[src/rtl/if_fetch_queue_pkg.sv]
// -----------------------------------------------------------------------------
// if_fetch_queue_pkg
// Shared types and constants for the instruction-fetch queue front end:
//   - fetch FSM state encoding
//   - default bus widths, instruction byte step and the all-zero instruction
// No ports (package).
// -----------------------------------------------------------------------------
package if_fetch_queue_pkg;

    // Default fetch address / instruction widths of the core.
    localparam int unsigned INST_ADDR_BUS_W = 64;
    localparam int unsigned INST_BUS_W      = 32;

    // Byte distance between consecutive instructions.
    localparam int unsigned INST_STEP_BYTES = 4;

    // Value presented on the decode data outputs when nothing is valid.
    localparam logic [INST_BUS_W-1:0] ZERO_INST = 32'h0000_0000;

    // Fetch FSM: IDLE = nothing in flight, WAIT = in flight and kept,
    // WAIT_DROP = in flight but its response will be thrown away.
    typedef enum logic [1:0] {
        FETCH_IDLE      = 2'b00,
        FETCH_WAIT      = 2'b01,
        FETCH_WAIT_DROP = 2'b10
    } fetch_state_e;

endpackage : if_fetch_queue_pkg

[src/rtl/if_fetch_queue_fifo.sv]
// -----------------------------------------------------------------------------
// if_fetch_queue_fifo
// Synchronous DEPTH-entry FIFO holding fetched {pc, inst} entries.
// flush empties the FIFO and overrides push and pop in the same cycle.
// Ports:
//   clock    in   rising-edge clock
//   reset    in   asynchronous active-low reset
//   push_i   in   write data_i (ignored when full)
//   pop_i    in   drop head entry (ignored when empty)
//   flush_i  in   discard all entries
//   data_i   in   WIDTH-bit entry to write
//   data_o   out  WIDTH-bit head entry (meaningless when empty)
//   count_o  out  occupancy, 0..DEPTH
//   empty_o  out  occupancy == 0
//   full_o   out  occupancy == DEPTH
// -----------------------------------------------------------------------------
module if_fetch_queue_fifo #(
    parameter int unsigned WIDTH = 96,
    parameter int unsigned DEPTH = 4
) (
    input  logic                       clock,
    input  logic                       reset,
    input  logic                       push_i,
    input  logic                       pop_i,
    input  logic                       flush_i,
    input  logic [WIDTH-1:0]           data_i,
    output logic [WIDTH-1:0]           data_o,
    output logic [$clog2(DEPTH):0]     count_o,
    output logic                       empty_o,
    output logic                       full_o
);

    localparam int unsigned PTR_W = $clog2(DEPTH);
    localparam int unsigned CNT_W = PTR_W + 1;

    logic [WIDTH-1:0] mem_q [DEPTH];
    logic [PTR_W-1:0] wr_ptr_q, wr_ptr_d;
    logic [PTR_W-1:0] rd_ptr_q, rd_ptr_d;
    logic [CNT_W-1:0] cnt_q, cnt_d;
    logic             do_push_s;
    logic             do_pop_s;

    assign empty_o = (cnt_q == {CNT_W{1'b0}});
    assign full_o  = (cnt_q == CNT_W'(DEPTH));
    assign count_o = cnt_q;
    assign data_o  = mem_q[rd_ptr_q];

    // Overflow/underflow requests are dropped so the pointers can never skew.
    assign do_push_s = push_i && !full_o;
    assign do_pop_s  = pop_i && !empty_o;

    // Next-state pointers and occupancy; flush wins over push/pop.
    always_comb begin
        wr_ptr_d = wr_ptr_q;
        rd_ptr_d = rd_ptr_q;
        cnt_d    = cnt_q;
        if (flush_i) begin
            wr_ptr_d = {PTR_W{1'b0}};
            rd_ptr_d = {PTR_W{1'b0}};
            cnt_d    = {CNT_W{1'b0}};
        end else begin
            if (do_push_s) begin
                wr_ptr_d = wr_ptr_q + PTR_W'(1);
            end else begin
                wr_ptr_d = wr_ptr_q;
            end
            if (do_pop_s) begin
                rd_ptr_d = rd_ptr_q + PTR_W'(1);
            end else begin
                rd_ptr_d = rd_ptr_q;
            end
            case ({do_push_s, do_pop_s})
                2'b10:   cnt_d = cnt_q + CNT_W'(1);
                2'b01:   cnt_d = cnt_q - CNT_W'(1);
                default: cnt_d = cnt_q;
            endcase
        end
    end

    // Pointer and occupancy registers.
    always_ff @(posedge clock or negedge reset) begin
        if (!reset) begin
            wr_ptr_q <= {PTR_W{1'b0}};
            rd_ptr_q <= {PTR_W{1'b0}};
            cnt_q    <= {CNT_W{1'b0}};
        end else begin
            wr_ptr_q <= wr_ptr_d;
            rd_ptr_q <= rd_ptr_d;
            cnt_q    <= cnt_d;
        end
    end

    // Entry storage; contents only matter once the count says they are valid.
    always_ff @(posedge clock) begin
        if (do_push_s && !flush_i) begin
            mem_q[wr_ptr_q] <= data_i;
        end
    end

endmodule : if_fetch_queue_fifo

[src/rtl/if_fetch_queue.sv]
// -----------------------------------------------------------------------------
// if_fetch_queue
// Instruction-fetch front end: owns the fetch PC, issues one word request at a
// time to instruction memory (req/gnt/rvalid), buffers fetched {pc, inst}
// pairs in a DEPTH-entry queue and hands them to decode with valid/ready.
// A redirect flushes the queue and discards any response still in flight.
// Ports:
//   clock          in   rising-edge clock
//   reset          in   asynchronous active-low reset
//   redirect_i     in   taken branch/jump this cycle
//   redirect_pc_i  in   redirect target (bits [1:0] ignored)
//   imem_req_o     out  fetch request valid
//   imem_addr_o    out  fetch address (current fetch PC)
//   imem_gnt_i     in   memory accepts the request this cycle
//   imem_rvalid_i  in   response valid
//   imem_rdata_i   in   response instruction
//   id_valid_o     out  queue head valid
//   id_ready_i     in   decode accepts the head
//   id_pc_o        out  head PC (0 when not valid)
//   id_inst_o      out  head instruction (0 when not valid)
//   fq_count_o     out  queue occupancy
// -----------------------------------------------------------------------------
module if_fetch_queue
    import if_fetch_queue_pkg::*;
#(
    parameter int unsigned     ADDR_W   = INST_ADDR_BUS_W,
    parameter int unsigned     INST_W   = INST_BUS_W,
    parameter int unsigned     DEPTH    = 4,
    parameter logic [ADDR_W-1:0] RESET_PC = {ADDR_W{1'b0}}
) (
    input  logic                   clock,
    input  logic                   reset,
    input  logic                   redirect_i,
    input  logic [ADDR_W-1:0]      redirect_pc_i,
    output logic                   imem_req_o,
    output logic [ADDR_W-1:0]      imem_addr_o,
    input  logic                   imem_gnt_i,
    input  logic                   imem_rvalid_i,
    input  logic [INST_W-1:0]      imem_rdata_i,
    output logic                   id_valid_o,
    input  logic                   id_ready_i,
    output logic [ADDR_W-1:0]      id_pc_o,
    output logic [INST_W-1:0]      id_inst_o,
    output logic [$clog2(DEPTH):0] fq_count_o
);

    localparam int unsigned       ENTRY_W = ADDR_W + INST_W;
    localparam logic [ADDR_W-1:0] PC_STEP = ADDR_W'(INST_W / 8);

    fetch_state_e       state_q, state_d;
    logic [ADDR_W-1:0]  fetch_pc_q, fetch_pc_d;
    logic [ADDR_W-1:0]  req_pc_q, req_pc_d;

    logic               grant_s;
    logic               push_s;
    logic               pop_s;
    logic               fifo_empty_s;
    logic               fifo_full_s;
    logic [ENTRY_W-1:0] head_s;

    // Credit check (not full) guarantees a granted response always has room.
    // Gated by reset so the request is low while reset is held.
    assign imem_req_o  = reset && (state_q == FETCH_IDLE) && !redirect_i && !fifo_full_s;
    assign imem_addr_o = fetch_pc_q;
    assign grant_s     = imem_req_o && imem_gnt_i;

    // Responses are kept only in WAIT, and never in a redirect cycle.
    assign push_s = (state_q == FETCH_WAIT) && imem_rvalid_i && !redirect_i;
    assign pop_s  = id_valid_o && id_ready_i && !redirect_i;

    assign id_valid_o = !fifo_empty_s;
    assign id_pc_o    = id_valid_o ? head_s[ENTRY_W-1:INST_W] : {ADDR_W{1'b0}};
    assign id_inst_o  = id_valid_o ? head_s[INST_W-1:0]       : ZERO_INST[INST_W-1:0];

    if_fetch_queue_fifo #(
        .WIDTH (ENTRY_W),
        .DEPTH (DEPTH)
    ) u_fifo (
        .clock   (clock),
        .reset   (reset),
        .push_i  (push_s),
        .pop_i   (pop_s),
        .flush_i (redirect_i),
        .data_i  ({req_pc_q, imem_rdata_i}),
        .data_o  (head_s),
        .count_o (fq_count_o),
        .empty_o (fifo_empty_s),
        .full_o  (fifo_full_s)
    );

    // Fetch FSM next state; a redirect while waiting turns a pending response
    // into one to be dropped unless it arrives in the same cycle.
    always_comb begin
        state_d = state_q;
        case (state_q)
            FETCH_IDLE: begin
                if (grant_s) begin
                    state_d = FETCH_WAIT;
                end else begin
                    state_d = FETCH_IDLE;
                end
            end
            FETCH_WAIT: begin
                if (imem_rvalid_i) begin
                    state_d = FETCH_IDLE;
                end else if (redirect_i) begin
                    state_d = FETCH_WAIT_DROP;
                end else begin
                    state_d = FETCH_WAIT;
                end
            end
            FETCH_WAIT_DROP: begin
                if (imem_rvalid_i) begin
                    state_d = FETCH_IDLE;
                end else begin
                    state_d = FETCH_WAIT_DROP;
                end
            end
            default: state_d = FETCH_IDLE;
        endcase
    end

    // Fetch PC and granted-address next state; redirect has priority.
    always_comb begin
        fetch_pc_d = fetch_pc_q;
        req_pc_d   = req_pc_q;
        if (redirect_i) begin
            fetch_pc_d = {redirect_pc_i[ADDR_W-1:2], 2'b00};
        end else if (grant_s) begin
            fetch_pc_d = fetch_pc_q + PC_STEP;
        end else begin
            fetch_pc_d = fetch_pc_q;
        end
        if (grant_s) begin
            req_pc_d = fetch_pc_q;
        end else begin
            req_pc_d = req_pc_q;
        end
    end

    // State, fetch PC and granted-address registers.
    always_ff @(posedge clock or negedge reset) begin
        if (!reset) begin
            state_q    <= FETCH_IDLE;
            fetch_pc_q <= RESET_PC;
            req_pc_q   <= {ADDR_W{1'b0}};
        end else begin
            state_q    <= state_d;
            fetch_pc_q <= fetch_pc_d;
            req_pc_q   <= req_pc_d;
        end
    end

endmodule : if_fetch_queue

[config.mk]
export PLATFORM = ihp-sg13g2
export DESIGN_NAME = if_fetch_queue
export DESIGN_NICKNAME = d
export VERILOG_FILES = /design/src/rtl/if_fetch_queue_pkg.sv /design/src/rtl/if_fetch_queue_fifo.sv /design/src/rtl/if_fetch_queue.sv
export SDC_FILE = /design/constraint.sdc
export NUM_CORES = 1
export LEC_CHECK = 0
export BUFFER_PORTS_ARGS = -buffer_cell sg13g2_buf_2
export CAP_MARGIN = 20
export CORE_MARGIN = 20
export CORE_UTILIZATION = 35
export DETAILED_ROUTE_END_ITERATION = 16
export GPL_ROUTABILITY_DRIVEN = 1
export GPL_TIMING_DRIVEN = 1
export PLACE_DENSITY = 0.55
export SYNTH_ARGS = -nofsm -noshare
export SYNTH_HDL_FRONTEND = slang
export SYNTH_HIERARCHICAL = 1
export SYNTH_SLANG_ARGS = --single-unit
[constraint.sdc]
create_clock -name clock -period 3.3 [get_ports clock]
set_input_delay 0.66 -clock clock [delete_from_list [all_inputs] [get_ports clock]]
set_output_delay 0.66 -clock clock [all_outputs]
set_load 0.005 [all_outputs]
==> results of run 1 <==
## power breakdown
part           total [mW]  internal, mW  switching, mW
Clock                6.30          4.28           2.01
Sequential           9.60          9.24          0.364
Combinational        1.10         0.692          0.403
Total                17.0          14.2           2.77
## worst paths after layout
kind                                   endpoint  slack, ps  depth (start not counted)
worst min register to register     req_pc_q[62]        310                          2
worst max-delay path                id_pc_o[39]        570                          6
max in group asynchronous       imem_addr_o[54]       1490                          6
worst min-delay path               req_pc_q[62]        310                          2
worst max register to register  imem_addr_o[57]        920                          9
min in group asynchronous       imem_addr_o[58]        600                          1
## sequential cells by signal (all words and copies together), names as in the netlist
name and flops:
u_fifo/rd_ptr_q 2, u_fifo/wr_ptr_q 2, req_pc_q 62, imem_addr_o 62, u_fifo/mem_q 384, u_fifo/count_o 3, state_q 2
## cell usage in the layout, fill, tap and decap left out, types with 13 or more instances in the layout
cell type  netlist  layout
dfrbpq_1       517     517
mux2_1         415     415
tiehi            1     384
buf_2           23     291
buf_1           56     169
nor2b_1        112     112
buf_16          15      97
mux4_1          96      96
nand2_1         86      86
o21ai_1         71      71
nand3_1         46      46
nor2_1          39      39
inv_1           39      39
a22oi_1         39      39
nand4_1         24      24
nand2b_1        18      18
a21oi_1         16      16
nor3_1          16      16
and4_1          13      13
## through the flow
| stage | worst slack (ps) | hold WS, ps | std cells | instance area (um2) | power, mW |
|---|---|---|---|---|---|
| 2_1_floorplan | 1387 | 292.5 | 2173 | 47450 | 10.32 |
| 3_5_place_dp | 645.0 | 309.2 | 2495 | 49120 | 10.78 |
| 3_3_place_gp | 713.2 | 307.8 | 2495 | 49120 | 10.75 |
| 5_1_grt | 150.2 | 214.0 | 2593 | 53540 | 17.50 |
| 6_report | 570.5 | 311.8 | 2593 | 53540 | 16.99 |
| 4_1_cts | 446.0 | 313.7 | 2593 | 53540 | 17.09 |
## final cells by class
cell class | count | area share (%)
clock buffers | 98 | 8.262
tie cells | 394 | 5.341
repair buffers | 463 | 7.320
inverters | 39 | 0.3965
multi-input cells | 1082 | 31.38
flip-flops and latches | 517 | 47.30
## worst max-delay path, stage by stage, from the launching register on
cell and delay, ps:
dfrbpq_1 200, buf_1 160, nor3_1 600, buf_1 340, buf_1 200, nor2b_1 110, buf_2 100
## kinds of logic after synthesis
logic type,after synthesis
multiplexers,523
flip-flops,517
AND/OR/NAND/NOR,407
buffers and inverters,180
AO/OA/AOI/OAI,146
XOR/XNOR,6
other,2
## routing by layer
metal | vias up | GRT usage [%] | wire [um] | share of wire (%)
Metal1 | 8205 | - | - | -
Metal2 | 7346 | 17.56 | 47310 | 50
Metal3 | 193 | 14.00 | 47080 | 49
Metal4 | 0 | 0 | 1053 | 1.1
Metal5 | - | 0 | 0 | 0
==> results.json, run 1 <==
{
  "status": "finished with violations",
  "violations": "max-fanout violations",
  "yosysTopAreaCell": "dfrbpq_1",
  "startpoint": "u_fifo/count_o[2]",
  "yosysSeqAreaShare_pct": 56.78,
  "vdd_drop_max_mv": 4.518,
  "final_util_pct": 42.71,
  "p_leak_nw": 4842,
  "max_slew_margin_pct": 70.83,
  "synthXorXnorAreaFrac_pct": 0.1953,
  "drc": 0,
  "drv_cap": 0,
  "arrival_ps": 2070,
  "fill_cells": 7216,
  "tightest_slew_ps": 731.5,
  "synth_ff_type": "dfrbpq_1",
  "hold_viol": 0,
  "yosysMostFrequentCell": "dfrbpq_1",
  "grt_pass1_wl_um": 140800,
  "pin_count": 267,
  "synthMuxAreaShare_pct": 25.62,
  "die_h_um": 397.0,
  "r2r_start": "u_fifo/count_o[2]",
  "core-area_um2": 125400,
  "wl_um": 95450,
  "postSynthCellCount": 1781,
  "start_util_pct": 35.58,
  "drv_fanout": 1,
  "drtIter0Drc": 541,
  "ys_warn_count": 4,
  "synth_compound_area_share_pct": 3.324,
  "syn_area_um2": 44610,
  "dr.pass1.iters": 5,
  "cts_hold_buffers": 0,
  "clock.fmax_ghz": 0.3664,
  "grt_remaining_overflow": 0,
  "min_from": "imem_addr_o[62]",
  "io_buffers": 262,
  "post-cts-setup-buffers": 0,
  "critPathMaxFanout": 8,
  "cts_tree": "built",
  "fin_crit_ps": 2730,
  "antenna_found_initial": 0,
  "clk_pin_slew_ps": 30,
  "drive_gt1_share_pct": 16.16,
  "n_tap_cell": 0,
  "drv_slew": 0,
  "place_congestion": 0.5667,
  "clock_path_buffers": 3,
  "clock_skew_ps": 36.50,
  "setup_viol": 0,
  "regArea_um2": 25330,
  "rows": 93,
  "synth_comb_area_leader": "multiplexers",
  "synth_common_cells": "dfrbpq_1, mux2_1, nor2b_1, mux4_1, nand2_1",
  "synth-simple-area-share_pct": 8.526,
  "multi_input_area_um2": 16800,
  "drt-wirelength-per-cell_um": 36.81,
  "cp-end-kind": "output pin",
  "areaGrowthSynthToFinish_pct": 20.04,
  "grt_start_max_net_pins": 17,
  "required_ps": 2640,
  "finalSetupTns_ps": 0,
  "power.density_nw_per_um2": 317.4,
  "worstHoldPathType": "reg2reg",
  "cts_resized": 0,
  "post-route-period-util_pct": 82.71,
  "cts_made_buffers": 82,
  "grt_pass1_vias": 17495,
  "synth.avg_cell_area_um2": 25.05,
  "ant_nets": 0,
  "rsz0062_at_grt": "no",
  "yosysUniqueCellTypes": 43,
  "die_area_um2": 157600,
  "critical_path.startpoint_type": "flip-flop",
  "crit_type": "reg2out",
  "vias_per_cell": 6.072,
  "ys_top_cells_by_area": "dfrbpq_1, mux2_1, mux4_1, nor2b_1, buf_8",
  "synth.top_cell.area_share_pct": 56.78,
  "clk_latency_ps": 360,
  "nets": 2681,
  "antenna_cells": 0,
  "die_x_um": 397.0,
  "htree_levels": 4,
  "grt_usage_pct": 7.821,
  "cts_root_buf": "buf_16",
  "dp_hpwl_um": 73880,
  "via_count": 15744,
  "ys_ff_latch": 517,
  "clock-sinks": 517
}
Note: power is estimated with default switching activity, not from simulation.
==> inputs of run 2 (changes only) <==
--- a/config.mk
+++ b/config.mk
@@ -5,6 +5,7 @@
 export SDC_FILE = /design/constraint.sdc
 export NUM_CORES = 1
 export LEC_CHECK = 0
+export ABC_AREA = 1
 export BUFFER_PORTS_ARGS = -buffer_cell sg13g2_buf_2
 export CAP_MARGIN = 20
 export CORE_MARGIN = 20
@@ -12,7 +13,7 @@
 export DETAILED_ROUTE_END_ITERATION = 16
 export GPL_ROUTABILITY_DRIVEN = 1
 export GPL_TIMING_DRIVEN = 1
-export PLACE_DENSITY = 0.55
+export PLACE_DENSITY = 0.57
 export SYNTH_ARGS = -nofsm -noshare
 export SYNTH_HDL_FRONTEND = slang
 export SYNTH_HIERARCHICAL = 1
==> constraint.sdc (replaced) <==
create_clock -name clock -period 2.2 [get_ports clock]
set_input_delay 0.44 -clock clock [delete_from_list [all_inputs] [get_ports clock]]
set_output_delay 0.44 -clock clock [all_outputs]
set_load 0.005 [all_outputs]
==> results.json, run 2 <==
{
  "grt_start_max_net_pins": 17,
  "syn_area_um2": 46190,
  "route.metal3.wl_um": 47780,
  "setup_slack_ps": -74.71,
  "pwr-share-seq_pct": 55.8,
  "hold_viol": 0,
  "finalSetupTns_ps": -484.7,
  "cts_root_buf": "buf_16",
  "critical_path.startpoint_type": "flip-flop",
  "grt_pass1_vias": 21393,
  "clock-sinks": 517,
  "yosysUniqueCellTypes": 33,
  "multi_input_area_um2": 16390,
  "p_sw_mw": 4.449,
  "drv_fanout": 1,
  "ys_warn_count": 4,
  "p_clk_share_pct": 37.0,
  "final_common_cell": "nand2_1",
  "clock.fmax_ghz": 0.4396,
  "grt_pass1_wl_um": 145800,
  "totalPowerFinal_mw": 25.53,
  "clk_latency_ps": 350,
  "metal2_length_um": 47600,
  "place_ws_ps": -47.90,
  "antenna_found_initial": 0,
  "drive_gt1_share_pct": 18.14,
  "pin_count": 267,
  "crit_chain": "nand2_2 -> nor3_2 -> nand4_1 -> nor3_2 -> nand4_1 -> buf_2 -> nor3_2 -> nand4_1 -> buf_2 -> nor3_2 -> buf_1 -> buf_2 -> inv_2 -> nor2b_2 -> nand2_2 -> nor3_2 -> nand2b_1 -> buf_1 -> xor2_1 -> o21ai_1",
  "grt_remaining_overflow": 0,
  "finalHoldWorstSlack_ps": 281.5,
  "post-route-period-util_pct": 103.4,
  "sw_frac_of_total_pct": 17.42,
  "reg2reg_to": "imem_addr_o[44]",
  "drt-wirelength-per-cell_um": 26.07,
  "startpoint": "imem_addr_o[3]",
  "place_congestion": 0.5373,
  "placed_cells": 3578,
  "start_util_pct": 35.45,
  "fin_crit_ps": 2275,
  "final_cell_mix": "nand2_1, dfrbpq_1, o21ai_1",
  "synth.top_cell.area_share_pct": 54.84,
  "drc": 0,
  "nets": 3781,
  "clock_skew_ps": 29.47,
  "clk_pin_slew_ps": 20,
  "drv_cap": 0,
  "violations": "max-fanout violations, negative setup slack",
  "crit_path_max_incr_delay_ps": 180,
  "worstHoldPathType": "in2reg",
  "via_count": 20080,
  "wl_um": 96290,
  "ys_ff_latch": 517,
  "r2r_setup_slack_ps": -70,
  "n_tap_cell": 0,
  "wl_metal4_um": 908,
  "rows": 95,
  "tightest_slew_ps": 273.4,
  "required_ps": 2410,
  "grt_usage_pct": 7.595,
  "die_x_um": 403.3,
  "hold_depth": 2,
  "regArea_um2": 25340,
  "antenna_cells": 0,
  "vdd_drop_max_mv": 7.650,
  "io_buffers": 262,
  "cp-endpoint": "imem_addr_o[44]",
  "synth_ff_type": "dfrbpq_1",
  "arrival_ps": 2480,
  "p_int_mw": 21.08,
  "cpMaxStageDelayCell": "dfrbpq_2",
  "dr.pass1.iters": 4,
  "largest_reg_flops": 384,
  "clock_path_buffers": 3,
  "stdcell_count": 3693,
  "cp-end-kind": "flip-flop",
  "core-area_um2": 130300,
  "yosysMostFrequentCell": "nand2_1",
  "top_layer_used": "Metal4",
  "rsz0062_at_grt": "yes",
  "die_h_um": 403.3,
  "yosysSeqAreaShare_pct": 54.84,
  "rr_worst_depth": 20,
  "areaGrowthSynthToFinish_pct": 21.75,
  "max_slew_margin_pct": 89.10,
  "htree_levels": 4,
  "ys_top_cells_by_area": "dfrbpq_1, o21ai_1, nand2_1, a21oi_1, a22oi_1",
  "critPathMaxFanout": 2,
  "ant_nets": 0,
  "p_leak_nw": 4927,
  "yosysTopAreaCell": "dfrbpq_1",
  "crit_type": "reg2reg",
  "drv_slew": 0,
  "cts_tree": "built",
  "dp_hpwl_um": 75170,
  "synth_common_cells": "nand2_1, dfrbpq_1, o21ai_1, a21oi_1, inv_1",
  "cts_made_buffers": 82,
  "cts_hold_buffers": 0,
  "top_register": "u_fifo/mem_q",
  "postSynthCellCount": 2726,
  "pwr-share-comb_pct": 7.2,
  "die_area_um2": 162600,
  "fill_cells": 7990,
  "power.density_nw_per_um2": 454.0,
  "status": "finished with violations",
  "setup_viol": 13,
  "r2r_start": "imem_addr_o[3]",
  "synth.avg_cell_area_um2": 16.94,
  "vias_per_cell": 5.437,
  "drtIter0Drc": 827,
  "path_common_cell": "nor3_2"
}
[run 2: critical path, delay by kind of cell (launching register included)]
kind                   cells  cell delay, ps
AND/OR/NAND/NOR           12            1270
XOR/XNOR                   1              90
buffers and inverters      6             520
AO/OA/AOI/OAI              1              80
flip-flops                 1             180
[run 2: worst min-delay path by stage]
stage | start | to | slack (ps)
5_1_grt | imem_rdata_i[26] | u_fifo/mem_q[3][26] | 170
2_1_floorplan | u_fifo/mem_q[3][10] | u_fifo/mem_q[3][10] | 270
4_1_cts | imem_rvalid_i | state_q[1] | 210
6_report | imem_rvalid_i | state_q[1] | 280
3_5_place_dp | u_fifo/mem_q[2][93] | u_fifo/mem_q[2][93] | 280
3_3_place_gp | u_fifo/mem_q[3][47] | u_fifo/mem_q[3][47] | 280
[run 2: logic make-up after synthesis]
group,after synthesis,share of synthesized area (%)
simple gates,934,16.60
compound gates,845,17.26
flops,517,54.84
buf+inv,387,9.853
xor+xnor,25,0.7857
mux,16,0.6325
other cells,2,0.03143
[run 2: what timing repair did]
item,CTS,global route
setup buffers,5,16
resized for setup,9,114
setup endpoints to repair,46,131
hold endpoints to repair,0,0
pin swaps,3,23
[run 2: through the flow]
| step | instance area [um2] | util, % |
|---|---|---|
| after global routing | 56240 | 43.16 |
| final | 56240 | 43.16 |
| after global placement | 51200 | 39.29 |
| after detailed placement | 51200 | 39.29 |
| after CTS | 55680 | 42.73 |
| after floorplan | 49010 | - |
[run 2: power by group through the flow]
stage	combinational, mW	clock, mW	sequential, mW
final	1.83	9.46	14.2
after global routing	2.08	9.94	14.3
after CTS	1.83	9.60	14.3
after detailed placement	1.82	0	14.4
after global placement	1.81	0	14.4
after floorplan	1.20	0	14.2
[run 2: final cells by class]
type,count,area share (%)
inverters,186,1.852
multi-input cells,1820,29.15
repair buffers,684,11.08
flip-flops and latches,517,45.05
tie cells,388,5.007
clock buffers,98,7.866
[run 2: metal layers]
layer   vias to the layer above  global-route usage, %
Metal1                    11067                      -
Metal2                     8873                  16.58
Metal3                      140                  13.93
Metal4                        0                0.06405
Metal5                        -                      0
==> inputs of run 3 (changes only) <==
--- a/config.mk
+++ b/config.mk
@@ -9,11 +9,12 @@
 export BUFFER_PORTS_ARGS = -buffer_cell sg13g2_buf_2
 export CAP_MARGIN = 20
 export CORE_MARGIN = 20
-export CORE_UTILIZATION = 35
+export CORE_UTILIZATION = 53
 export DETAILED_ROUTE_END_ITERATION = 16
 export GPL_ROUTABILITY_DRIVEN = 1
 export GPL_TIMING_DRIVEN = 1
-export PLACE_DENSITY = 0.57
+export PLACE_DENSITY = 0.8
+export SKIP_LAST_GASP = 1
 export SYNTH_ARGS = -nofsm -noshare
 export SYNTH_HDL_FRONTEND = slang
 export SYNTH_HIERARCHICAL = 1
==> results.json, run 3 (same netlist as run 2, synthesis figures left out) <==
{
  "power.density_nw_per_um2": 458.4,
  "tightest_slew_ps": 337.3,
  "top_layer_used": "Metal5",
  "vdd_drop_max_mv": 26.75,
  "setup_viol": 5,
  "drtIter0Drc": 1019,
  "regArea_um2": 25340,
  "required_ps": 2400,
  "drive_gt1_share_pct": 16.20,
  "critPathMaxFanout": 2,
  "crit_type": "reg2reg",
  "max_slew_margin_pct": 86.55,
  "hold_viol": 0,
  "drv_slew": 0,
  "die_x_um": 335.2,
  "nets": 3755,
  "clock-sinks": 517,
  "die_h_um": 335.2,
  "place_congestion": 0.5609,
  "status": "finished with violations",
  "antenna_cells": 0,
  "clk_pin_slew_ps": 20,
  "io_buffers": 262,
  "clock_skew_ps": 9.143,
  "via_count": 20743,
  "clk_latency_ps": 320,
  "dr.pass1.iters": 5,
  "drv_fanout": 1,
  "grt_usage_pct": 10.50,
  "htree_levels": 4,
  "cts_root_buf": "buf_16",
  "finalSetupTns_ps": -85.33,
  "cp-end-kind": "flip-flop",
  "dp_hpwl_um": 69520,
  "critical_path.startpoint_type": "flip-flop",
  "violations": "max-fanout violations, negative setup slack",
  "grt_pass1_wl_um": 142100,
  "largest_reg_flops": 384,
  "worstHoldPathType": "in2reg",
  "route.metal3.wl_um": 43590,
  "p_leak_nw": 2255,
  "grt_pass1_vias": 21251,
  "final_cell_mix": "nand2_1, dfrbpq_1, o21ai_1",
  "pin_count": 267,
  "wl_um": 92320,
  "stdcell_count": 3667,
  "drc": 0,
  "antenna_found_initial": 1,
  "cts_made_buffers": 82,
  "clock.fmax_ghz": 0.4474,
  "vias_per_cell": 5.657,
  "fill_cells": 4138,
  "start_util_pct": 53.85,
  "arrival_ps": 2430,
  "setup_slack_ps": -35.17,
  "areaGrowthSynthToFinish_pct": 20.23,
  "rsz0062_at_grt": "yes",
  "n_tap_cell": 0,
  "post-route-period-util_pct": 101.6,
  "clock_path_buffers": 3,
  "metal2_length_um": 45810,
  "grt_remaining_overflow": 0,
  "die_area_um2": 112400,
  "placed_cells": 3545,
  "multi_input_area_um2": 16340,
  "grt_start_max_net_pins": 17,
  "core-area_um2": 85780,
  "wl_metal4_um": 2904,
  "rows": 77,
  "top_register": "u_fifo/mem_q",
  "ant_nets": 0,
  "drv_cap": 0,
  "drt-wirelength-per-cell_um": 25.18,
  "final_common_cell": "nand2_1",
  "cts_tree": "built",
  "fin_crit_ps": 2235
}
## run 3: changes by cell type in the layout (fill, tap and decap cells not counted), moves of 2 or more
cell     change
buf_1       +38
buf_2       -27
buf_4       -24
nor2b_2     -14
nor2b_1     +14
nor2_2       +2
nor2_1       -2
buf_8       -12
## run 3: cell type report
type / count / area share, %
sequential: 517 / 45.63
timing repair buffer: 658 / 10.05
inverter: 186 / 1.866
tie: 388 / 5.071
clock buffer: 98 / 7.965
multi-input combinational: 1820 / 29.42
## run 3: worst max-delay path, stage by stage, from the launching register on
cell and delay [ps]:
dfrbpq_2 200, inv_2 50, nor3_2 110, nand4_1 140, nor3_2 100, nand4_1 160
nor3_2 150, nand4_1 120, buf_2 110, nor3_2 90, buf_1 100, buf_2 80
inv_2 30, nor2b_2 70, nand2_2 60, nor3_2 140, nand2b_1 140, nor2_2 90
xnor2_1 100, o21ai_1 60
## run 3: worst paths after layout
kind,from,endpoint,slack (ps),cells past startpoint
worst min register to register,req_pc_q[16],req_pc_q[16],290,2
worst max register to register,imem_addr_o[5],imem_addr_o[46],-40,19
max in group asynchronous,reset,req_pc_q[51],720,6
worst max-delay path,imem_addr_o[5],imem_addr_o[46],-40,19
worst min-delay path,imem_rvalid_i,state_q[1],280,2
min in group asynchronous,reset,imem_addr_o[31],360,1
## run 3: metrics by stage
step                utilization, %  worst slack, ps  power, mW  cell area, um2  hold slack (ps)
floorplan                        -           -109.7      15.38           49010            266.8
finish                       64.74           -35.17      25.46           55540            278.5
CTS                          64.55           -8.269      25.49           55370            200.5
detailed placement           59.29           -2.969      16.11           50860            279.6
global route                 64.74           -225.8      26.13           55540            219.7
global placement             59.27            13.48      16.04           50840            274.6
## run 3: layer usage
layer,vias to the layer above,global-route usage (%)
Metal4,4,0.02272
Metal1,10996,-
Metal3,477,18.03
Metal5,-,0
Metal2,9266,24.57
## run 3: where the power goes
part	internal (mW)	total [mW]	switching [mW]
clock network	6.42	9.38	2.95
registers	13.9	14.3	0.407
logic	0.781	1.82	1.04
total	21.1	25.5	4.40
## run 3: timing repair
action / in CTS / in global routing
setup buffers: 10 / 14
hold buffers: 0 / 0
pin swaps: 0 / 8
setup endpoints to repair: 36 / 53
gates resized for setup: 7 / 24
endpoints found under the hold margin: 0 / 0
cloned: 0 / 0
